$ cat config.mk
export PLATFORM = ihp-sg13g2
export DESIGN_NAME = accumulator_8_bits
export DESIGN_NICKNAME = d
export VERILOG_FILES = /design/src/rtl/accumulator_8_bits.sv
export SDC_FILE = /design/constraint.sdc
export NUM_CORES = 1
export LEC_CHECK = 0
export ABC_CLOCK_PERIOD_IN_PS = 2100
export BUFFER_PORTS_ARGS = -buffer_cell sg13g2_buf_1
export CAP_MARGIN = 40
export CORE_AREA = 25 25 101 97
export DETAILED_ROUTE_END_ITERATION = 16
export DIE_AREA = 0 0 126 122
export PLACE_DENSITY_LB_ADDON = 0.08
export SLEW_MARGIN = 20
export SYNTH_ARGS = -nofsm -noshare
export SYNTH_HDL_FRONTEND = slang
export SYNTH_SLANG_ARGS = --single-unit
$ cat constraint.sdc
create_clock -name clk_i -period 2.1 [get_ports clk_i]
set_clock_uncertainty 0.15 [all_clocks]
set_input_delay 0.42 -clock clk_i [delete_from_list [all_inputs] [get_ports clk_i]]
set_output_delay 0.42 -clock clk_i [all_outputs]
set_load 0.005 [all_outputs]
$ cat src/rtl/accumulator_8_bits.sv
// accumulator_8_bits
//   Sums N_SAMPLES operands from an upstream adder stage, then holds the
//   result until downstream consumes it. Two-state handshake FSM:
//   ACCUM accepts operands, HOLD presents the completed run.
//
// Ports
//   clk_i        sole clock, rising edge
//   reset_n_i    synchronous active-low reset
//   clear_i      synchronous abort of the current run / held result
//   data_in_i    operand (upstream adder SUM bus)
//   in_valid_i   operand valid
//   in_ready_o   block accepts an operand this cycle (ACCUM)
//   result_o     registered accumulator, modulo 2^WIDTH
//   ovf_o        sticky carry-out of any accumulation step in this run
//   out_valid_o  result_o/ovf_o hold a completed run (HOLD)
//   out_ready_i  downstream consumes the result this cycle
//   count_o      operands accepted in the current run
module accumulator_8_bits #(
  parameter int WIDTH     = 8,
  parameter int N_SAMPLES = 4   // legal range 2..15 (count_o is 4 bits)
) (
  input  logic             clk_i,
  input  logic             reset_n_i,
  input  logic             clear_i,
  input  logic [WIDTH-1:0] data_in_i,
  input  logic             in_valid_i,
  output logic             in_ready_o,
  output logic [WIDTH-1:0] result_o,
  output logic             ovf_o,
  output logic             out_valid_o,
  input  logic             out_ready_i,
  output logic [3:0]       count_o
);

  typedef enum logic {ACCUM = 1'b0, HOLD = 1'b1} state_e;

  localparam logic [3:0] LAST = 4'(N_SAMPLES - 1);

  state_e           state_q;
  logic [WIDTH-1:0] acc_q;
  logic             ovf_q;
  logic [3:0]       cnt_q;
  logic             in_ready_q;
  logic             out_valid_q;

  // Next values for an accepted operand. Carry-in is always 0; the carry-out
  // of this single addition feeds the sticky overflow flag.
  logic [WIDTH-1:0] acc_d;
  logic             carry_d;
  logic             ovf_d;
  logic [3:0]       cnt_d;

  assign {carry_d, acc_d} = {1'b0, acc_q} + {1'b0, data_in_i};
  assign ovf_d            = ovf_q | carry_d;
  assign cnt_d            = cnt_q + 4'd1;

  // Single-process FSM. Handshake flags are registered alongside the state so
  // they never depend combinationally on in_valid_i / out_ready_i.
  always_ff @(posedge clk_i) begin
    if (!reset_n_i || clear_i) begin
      // reset and clear share the same effect; reset simply wins priority
      state_q     <= ACCUM;
      acc_q       <= '0;
      ovf_q       <= 1'b0;
      cnt_q       <= 4'd0;
      in_ready_q  <= 1'b1;
      out_valid_q <= 1'b0;
    end else begin
      case (state_q)
        ACCUM: begin
          if (in_valid_i) begin
            acc_q <= acc_d;
            ovf_q <= ovf_d;
            cnt_q <= cnt_d;
            if (cnt_q == LAST) begin
              state_q     <= HOLD;
              in_ready_q  <= 1'b0;
              out_valid_q <= 1'b1;
            end
          end
        end
        HOLD: begin
          // operand inputs are ignored here; only the consume ends the run
          if (out_ready_i) begin
            state_q     <= ACCUM;
            acc_q       <= '0;
            ovf_q       <= 1'b0;
            cnt_q       <= 4'd0;
            in_ready_q  <= 1'b1;
            out_valid_q <= 1'b0;
          end
        end
        default: begin
          state_q     <= ACCUM;
          in_ready_q  <= 1'b1;
          out_valid_q <= 1'b0;
        end
      endcase
    end
  end

  assign in_ready_o  = in_ready_q;
  assign out_valid_o = out_valid_q;
  assign result_o    = acc_q;
  assign ovf_o       = ovf_q;
  assign count_o     = cnt_q;

endmodule

==> run summary, run 1 <==
Initial Util -> 0.3946
Hold buffers post-CTS -> 0
Ys Warns -> 1
Peak supply drop -> 0.002177 V
Gate count after technology mapping -> 145
N_taps -> 0
Largest area contributor in the netlist -> dfrbpq_1
Top-area cell type share of the netlist area -> 0.3875
Switching part of the total power -> 0.1885
Post-cts sizing count -> 0
Final cell utilization of the core -> 0.4678
Post-CTS setup repair buffer count -> 0
Initial DRT Pass Iterations -> 3
Final Max Slew Viols -> 0
Die height -> 122 µm
# diodes -> 0
Vias in the first global route -> 1099
Clk buf depth -> 2
Wire per inst -> 22.61 µm
Final Setup Violations -> 0
Post-route ant nets -> 0
Pre-CTS setup slack -> 444.3 ps
Fmax -> 679.6 MHz
Worst setup margin -> 628.5 ps
Area contributors post-synth -> dfrbpq_1, a21oi_1, nor2_1
DR vias -> 1084
Worst Hold Slack -> 146.4 ps
Row count -> 18
Routed WL -> 4.341 mm
Clock power frac -> 0.252
Starting DRT DRC Count -> 74
Synthesized cell area -> 2023 µm²
GRT overflow -> 0
Gr usage total -> 0.04127
Pwr dens -> 272.9 nW/µm²
# DRC -> 0
# H-tree levels -> 2
Yosys cell types -> 28
Clock sinks -> 16
Reg clk slew, reported paths -> 40 ps
IO Pins -> 28
Comb power frac -> 0.100
Multi-input logic area -> 1145 µm²
Placeable Area -> 5127 µm²
Sequential cell area -> 783.8 µm²
Cell internal pwr -> 531.1 µW
Nets -> 207
CTS root buf -> buf_4
TNS Setup -> 0 ps
Least-Margin Pin Slew -> 208.9 ps
Syn avg cell area -> 13.95 µm²
CP Data Arrival Time -> 1370 ps
CTS tree -> done
HPWL Detailed -> 3.475 mm
Final period util -> 0.7007
Die area -> 15370 µm²
Largest net degree at the start of global routing -> 9
GP Congestion -> 0.4890
Final hold viol count -> 0
Startpoint types -> input port
Leakage -> 0.1781 µW
Status -> completed
Min cycle time layout -> 1472 ps
CP Capture Type -> register
Sequential fraction of the synthesis area -> 0.3875
Worst-Skew Late Latency -> 190 ps
FF+latch count, synth -> 16
Worst Setup Path Type -> in -> reg
RSZ-0062 raised after global routing -> no
Synth-to-layout area growth -> 18.57%
Layout cell share with drive strength beyond 1 -> 0.04167
Die X -> 126 µm
Initial antenna violation count -> 0
Max FO, Critical Path -> 4
Max_cap viols -> 0
Main flop type after synthesis -> dfrbpq_1
# fillers -> 319
Worst EP required -> 2000 ps
First-pass GRT wire length -> 6.760 mm
CTS Buf Count -> 5
Max-fanout violation count -> 0
Net Sw Power -> 123.4 µW
Slew HR -> 0.9167
Sequential share of power -> 0.647
Hold Path Class -> reg -> reg
PortBufs -> 27
Vias per cell -> 5.646
-- final timing paths --
kind / from / endpoint / slack (ps) / depth (start not counted)
hold reg to reg: out_valid_o$_SDFFE_PP0P_ / out_valid_o$_SDFFE_PP0P_ / 150 / 2
hold / removal: out_valid_o$_SDFFE_PP0P_ / out_valid_o$_SDFFE_PP0P_ / 150 / 2
setup / recovery: data_in_i[0] / result_o[5]$_SDFFE_PP0P_ / 630 / 8
setup reg to reg: result_o[4]$_SDFFE_PP0P_ / result_o[5]$_SDFFE_PP0P_ / 730 / 7
-- cells in the final DEF (no fill, tap or decap), types with 3 or more instances in the layout --
cell | Yosys | routed
buf_1 | 4 | 32
dfrbpq_1 | 16 | 16
tiehi | 1 | 16
nor2_1 | 14 | 14
nand2_1 | 12 | 12
a21oi_1 | 12 | 12
nand3_1 | 10 | 10
o21ai_1 | 9 | 9
inv_1 | 9 | 9
and2_1 | 7 | 7
a221oi_1 | 6 | 6
nand4_1 | 6 | 6
nand2b_1 | 5 | 5
xnor2_1 | 5 | 5
nor3_1 | 5 | 5
buf_4 | 0 | 5
xor2_1 | 4 | 4
nand3b_1 | 4 | 4
a21o_1 | 3 | 3
-- sequential cells by signal (all words and copies together) (netlist names) --
register	count
out_valid_o	1
result_o	8
ovf_o	1
in_ready_o	1
count_o	4
state_q	1
-- final cells by class --
cell class | count | share of cell area
Clock buffer | 5 | 0.03026
Tie cell | 16 | 0.04841
Timing Repair Buffer | 32 | 0.09682
Sequential cell | 16 | 0.3268
Multi-Input combinational cell | 114 | 0.4773
Inverter | 9 | 0.02042
-- logic make-up (layout without fill, tap and decap cells) --
| group | after synthesis | in the layout | synth area share |
|---|---|---|---|
| other cells | 1 | 16 | 0.003588 |
| buf+inv | 14 | 46 | 0.04305 |
| flops | 16 | 16 | 0.3875 |
| xor+xnor | 9 | 9 | 0.06458 |
| compound gates | 31 | 31 | 0.1614 |
| simple gates | 74 | 74 | 0.3399 |
-- power groups by stage --
stage	Combinational [µW]	Sequential [µW]	Clock [µW]
2_1_floorplan	42.5	427	0
3_3_place_gp	63.9	428	0
3_5_place_dp	65.7	428	0
4_1_cts	66.0	424	170
5_1_grt	75.4	424	187
6_report	65.8	424	165
-- per-layer routing --
metal	up-vias	routed length, µm	global-route usage
Metal1	601	-	-
Metal2	470	2436	0.1030
Metal3	13	1849	0.06681
Metal4	0	55	0
Metal5	-	0	0
-- stage by stage --
stage	instances	area, µm²	power, µW
global route	192	2399	686.3
global placement	187	2326	491.8
floorplan	160	2132	469.8
finish	192	2399	654.6
detailed placement	187	2326	493.9
CTS	192	2399	659.8
-- synthesized netlist by cell type, drive strengths merged (3+ instances only) --
cell type / number
inv: 9
a21o: 3
xnor2: 5
dfrbpq: 16
xor2: 4
o21ai: 9
nand3: 10
and2: 7
nand3b: 4
nand2: 12
nor2: 15
buf: 5
nand2b: 5
nor3: 6
a21oi: 12
a221oi: 6
nand4: 6
-- critical path, cell delays in order --
cell and delay (ps):
buf_1 90, a22oi_1 130, nor2_1 100, a21oi_1 160, nand3_1 130, xnor2_1 120, nand2b_1 100, a221oi_1 130
Power figures use the tool's default switching activity.
==> run 2: changes to the inputs <==
ABC_AREA = 1   (was default)
ABC_CLOCK_PERIOD_IN_PS = 1400   (was 2100)
CORE_AREA = 25 25 91 94   (was 25 25 101 97)
DIE_AREA = 0 0 116 119   (was 0 0 126 122)
clock period = 1.4 ns   (was 2.1 ns; I/O delays follow)
==> run 2 against run 1 <==
Combinational power is 37% higher. Clock power grew 7%. Final area is 10% lower. Sequential share of layout area rose by 4.0 points. Critical path depth grew 8. Synthesized cell count fell by 21%. Routed wire length decreased by 23%. Final cell count down 6.8%. Clock-buffer cell count stayed put. Register-to-register slack worse by 640 ps. Critical path type is now reg -> reg. Critical endpoint is now ovf_o$_SDFFE_PP0P_. Highest routed layer unchanged.
==> run summary, run 2 <==
Status -> completed
Gate count after technology mapping -> 114
Final Setup Violations -> 0
Compound-gate portion of the synthesized area -> 0.1528
CP Data Arrival Time -> 1230 ps
Leakage -> 0.1313 µW
Area contributors post-synth -> dfrbpq_1, nand2_2, nand2_1
Most frequent cells in the layout -> buf_1, nand2_1, tiehi
Routed WL -> 3.338 mm
First-pass GRT wire length -> 5.335 mm
GRT overflow -> 0
Wire per inst -> 18.65 µm
Simple-gate share of the synthesized area -> 0.2729
Row count -> 17
Max_cap viols -> 0
Worst-Skew Late Latency -> 190 ps
Initial DRT Pass Iterations -> 2
Vias per cell -> 4.709
Most frequent cell after synthesis -> nand2_1
Post-route ant nets -> 0
CTS tree -> done
Nets -> 194
Die area -> 13800 µm²
Placed cell count -> 174
Reg clk slew, reported paths -> 50 ps
Flop2flop setup slack -> 90 ps
Worst Hold Slack -> 149.3 ps
Top-area cell type share of the netlist area -> 0.4716
N_taps -> 0
Max FO, Critical Path -> 3
Post-synthesis mux area share -> 0
Largest area contributor in the netlist -> dfrbpq_1
Initial Util -> 0.3962
Max reg flops -> 8
Worst Setup Path Type -> reg -> reg
Worst EP required -> 1320 ps
Top post-synthesis cells by count -> nand2_1, dfrbpq_1, nand2_2, a21oi_1, o21ai_1
Synthesized cell area -> 1662 µm²
Startpoint types -> register
FF+latch count, synth -> 16
Peak supply drop -> 0.002563 V
Multi-input logic area -> 812.9 µm²
# DRC -> 0
GP Congestion -> 0.4615
Placeable Area -> 4195 µm²
PortBufs -> 27
Slew HR -> 0.8984
Least-Margin Pin Slew -> 254.8 ps
Pwr dens -> 418.0 nW/µm²
Max-fanout violation count -> 0
CP cell instances -> nand2_2 > o21ai_1 > nand2_2 > nand2_2 > nand2_2 > nand2_2 > nand2_2 > nand2_2 > nand2_2 > nand2_2 > nand2_2 > nand2_2 > nand2_2 > nand2_2 > nand2_2 > a21oi_2
Syn avg cell area -> 14.58 µm²
Clock sinks -> 16
Fmax -> 765.0 MHz
RSZ-0062 raised after global routing -> no
Starting DRT DRC Count -> 15
# diodes -> 0
Most common cell after layout, fill and taps aside -> buf_1
Final Max Slew Viols -> 0
Largest net degree at the start of global routing -> 7
XOR/XNOR Fraction of Synth Area -> 0.06114
Die height -> 119 µm
Synth-to-layout area growth -> 29.48%
DR vias -> 843
# fillers -> 266
Final cell utilization of the core -> 0.5130
Routed wl Metal4 -> 12 µm
IO Pins -> 28
Metal3 Wirelength -> 1.429 mm
Final hold viol count -> 0
Vias in the first global route -> 890
CTS root buf -> buf_2
Largest stage delay, worst path -> 200 ps
Sequential cell area -> 789.3 µm²
CP Capture Type -> register
DRT Metal2 WL -> 1.896 mm
Yosys cell types -> 18
Initial antenna violation count -> 0
Final period util -> 0.9337
Main flop type after synthesis -> dfrbpq_1
Clk buf depth -> 2
CTS Buf Count -> 5
Max layer used -> Metal4
CP dominant cell by count -> nand2_2
HPWL Detailed -> 2.695 mm
Non-Filler Instances -> 179
Hold Path Class -> in -> reg
Worst path slowest cell -> dfrbpq_2
Sequential fraction of the synthesis area -> 0.4716
Layout cell share with drive strength beyond 1 -> 0.1397
Ys Warns -> 1
Die X -> 116 µm
# H-tree levels -> 2
Largest family of logic cells by synthesized area -> simple AND/OR/NAND/NOR gates
Min cycle time layout -> 1307 ps
Gr usage total -> 0.03642
[run 2: repair_timing]
action | CTS | global route
setup buffers | 0 | 0
hold buffers | 0 | 0
resized for setup | 0 | 4
setup endpoints to repair | 0 | 3
[run 2: path summary, 6_finish.rpt]
kind / cells past startpoint / to / start
max: 16 / ovf_o$_SDFFE_PP0P_ / result_o[0]$_SDFFE_PP0P_
min: 4 / count_o[0]$_SDFFE_PP0P_ / clear_i
max reg2reg: 16 / ovf_o$_SDFFE_PP0P_ / result_o[0]$_SDFFE_PP0P_
min reg2reg: 2 / result_o[0]$_SDFFE_PP0P_ / result_o[0]$_SDFFE_PP0P_
[run 2: critical path: cells and delay by family (launching register included)]
kind	cells	cell delay, ps
compound gates	2	180
flops	1	200
simple gates	14	640
[run 2: layout make-up]
type,instances,area share
clock buffer,5,0.02108
inverter,10,0.02530
multi-input combinational,86,0.3777
sequential,16,0.3668
tie,16,0.05396
timing repair buffer,46,0.1551
[run 2: report_power, final]
part | switching, µW | internal (µW)
sequential | 6.61 | 626
combinational | 52.3 | 37.7
clock | 106 | 70.7
[run 2: cell families (layout without fill, tap and decap cells)]
family          after synthesis  count (layout)
simple gates                 52              52
compound gates               27              27
flops                        16              16
xor+xnor                      7               7
buf+inv                      11              61
other cells                   1              16
[run 2: metrics by stage]
step                setup TNS [ps]  area (µm²)  power, µW  setup slack, ps
global route                     0        2152      942.2            1.287
detailed placement          -158.5        2097      730.3           -72.47
finish                           0        2152      899.5            92.84
CTS                              0        2143      906.1            46.80
global placement            -139.3        2097      729.2           -67.72
floorplan                   -10.42        1771      692.9           -10.42
[run 2: layer usage]
layer	vias up	GRT usage
Metal3	4	0.05818
Metal1	499	-
Metal2	340	0.09174
Metal4	0	0
Metal5	-	0
==> run 3: changes to the inputs <==
CTS_BUF_LIST = sg13g2_buf_16   (was default)
CTS_CLUSTER_SIZE = 5   (was default)
==> run 3 against run 2 <==
Critical path depth up 1. Final cell count rose by 0.56%. Worst setup slack worse by 16 ps. Routed wire length fell by 0.27%. Core utilization up 4.5 points. Sequential share of layout area decreased by 3.0 points. Critical path type is now in -> reg. Flip-flop and latch count stayed put. Clock power grew to 3.9 times the previous value. Combinational power is essentially flat.
==> run summary, run 3 (synthesis gave the netlist of run 2 again) <==
Largest net degree at the start of global routing -> 7
Die area -> 13800 µm²
DR vias -> 851
First-pass GRT wire length -> 5.299 mm
Nets -> 195
Most frequent cells in the layout -> buf_1, nand2_1, tiehi
WP buf/inv -> 1
Max FO, Critical Path -> 3
Worst Setup Path Type -> in -> reg
Max reg flops -> 8
Final Max Slew Viols -> 0
PortBufs -> 27
Gr usage total -> 0.03657
Initial Util -> 0.3962
Hold Path Class -> reg -> reg
# H-tree levels -> 2
HPWL Detailed -> 2.695 mm
CP dominant cell by count -> nand2_2
CP Capture Type -> register
N_taps -> 0
Initial antenna violation count -> 0
Final instance area -> 2341 µm²
TNS Setup -> 0 ps
Min cycle time layout -> 1323 ps
Layout cell share with drive strength beyond 1 -> 0.1389
RSZ-0062 raised after global routing -> yes
DP Area -> 2097 µm²
Worst-Skew Late Latency -> 130 ps
Synth-to-layout area growth -> 40.83%
Die X -> 116 µm
Fmax -> 755.6 MHz
Final hold viol count -> 0
Most common cell after layout, fill and taps aside -> buf_1
Worst path slowest cell -> o21ai_1
Peak supply drop -> 0.002868 V
Placed cell count -> 174
Final cell utilization of the core -> 0.5580
Clk buf depth -> 2
CTS tree -> done
# fillers -> 250
Clock sinks -> 16
Vias per cell -> 4.728
CP delay by family, top -> simple AND/OR/NAND/NOR gates
IO Pins -> 28
Vias in the first global route -> 881
Max_cap viols -> 0
Worst Hold Slack -> 142.7 ps
CTS root buf -> buf_16
CP Data Arrival Time -> 1180 ps
Startpoint types -> input port
Status -> completed
Row count -> 17
CTS Buf Count -> 5
CP cell instances -> buf_2 > nand2_2 > o21ai_1 > nand2_2 > nand2_2 > nand2_2 > nand2_2 > nand2_2 > nand2_2 > nand2_2 > nand2_2 > nand2_2 > nand2_2 > nand2_2 > nand2_2 > nand2_2 > a21oi_2
Routed WL -> 3.329 mm
Worst EP required -> 1260 ps
# DRC -> 0
GP Congestion -> 0.4615
Starting DRT DRC Count -> 25
Wire per inst -> 18.49 µm
Largest stage delay, worst path -> 130 ps
Final period util -> 0.9453
Slew HR -> 0.9098
Die height -> 119 µm
Max-fanout violation count -> 0
GRT overflow -> 0
Post-route ant nets -> 0
Non-Filler Instances -> 180
Least-Margin Pin Slew -> 226.2 ps
Reg clk slew, reported paths -> 20 ps
Initial DRT Pass Iterations -> 4
Final Setup Violations -> 0
Pwr dens -> 602.4 nW/µm²
Leakage -> 0.1259 µW
Placeable Area -> 4195 µm²
# diodes -> 0
run 3: cell count changes in the layout (fill, tap and decap cells not counted), sizes merged:
cell / delta
buf: +1
run 3: area by class of cell:
type,count,area (µm²),share of cell area
Sequential cell,16,787.5,0.3364
Inverter,10,54.43,0.02326
Tie cell,16,116.1,0.04961
Timing Repair Buffer,47,342.9,0.1465
Clock buffer,5,226.8,0.09690
Multi-Input combinational cell,86,812.9,0.3473
run 3: what timing repair did:
| action | CTS | global route |
|---|---|---|
| setup buffers | 0 | 1 |
| endpoints found under the setup margin | 0 | 3 |
| resized for setup | 0 | 4 |
| hold buffers | 0 | 0 |
run 3: path summary, 6_finish.rpt:
check	from	endpoint	slack (ps)	cells after the start
max	data_in_i[0]	ovf_o$_SDFFE_PP0P_	80	17
min	result_o[0]$_SDFFE_PP0P_	result_o[0]$_SDFFE_PP0P_	140	2
max reg2reg	result_o[0]$_SDFFE_PP0P_	ovf_o$_SDFFE_PP0P_	90	16
min reg2reg	result_o[0]$_SDFFE_PP0P_	result_o[0]$_SDFFE_PP0P_	140	2
run 3: per-stage QoR:
stage | power [µW] | setup WS [ps]
2_1_floorplan | 692.9 | -10.42
3_3_place_gp | 729.2 | -67.72
3_5_place_dp | 730.3 | -72.47
4_1_cts | 1423 | 58.56
5_1_grt | 1457 | -1.586
6_report | 1410 | 76.59
run 3: layer usage:
layer	part of all wire	GRT usage	up-vias	routed length (µm)
Metal2	0.57	0.09310	343	1895
Metal4	0.0027	0	0	9
Metal5	0	0	-	0
Metal3	0.43	0.05767	4	1424
Metal1	-	-	504	-
run 3: report_power, final:
group	internal (µW)	switching, µW
clock	518	164
sequential	631	6.78
combinational	38.1	52.2
run 3: worst min-delay path, cell delays in order, from the launching register on:
cell and delay, ps:
dfrbpq_2 180, a21oi_1 40, nor2_1 30
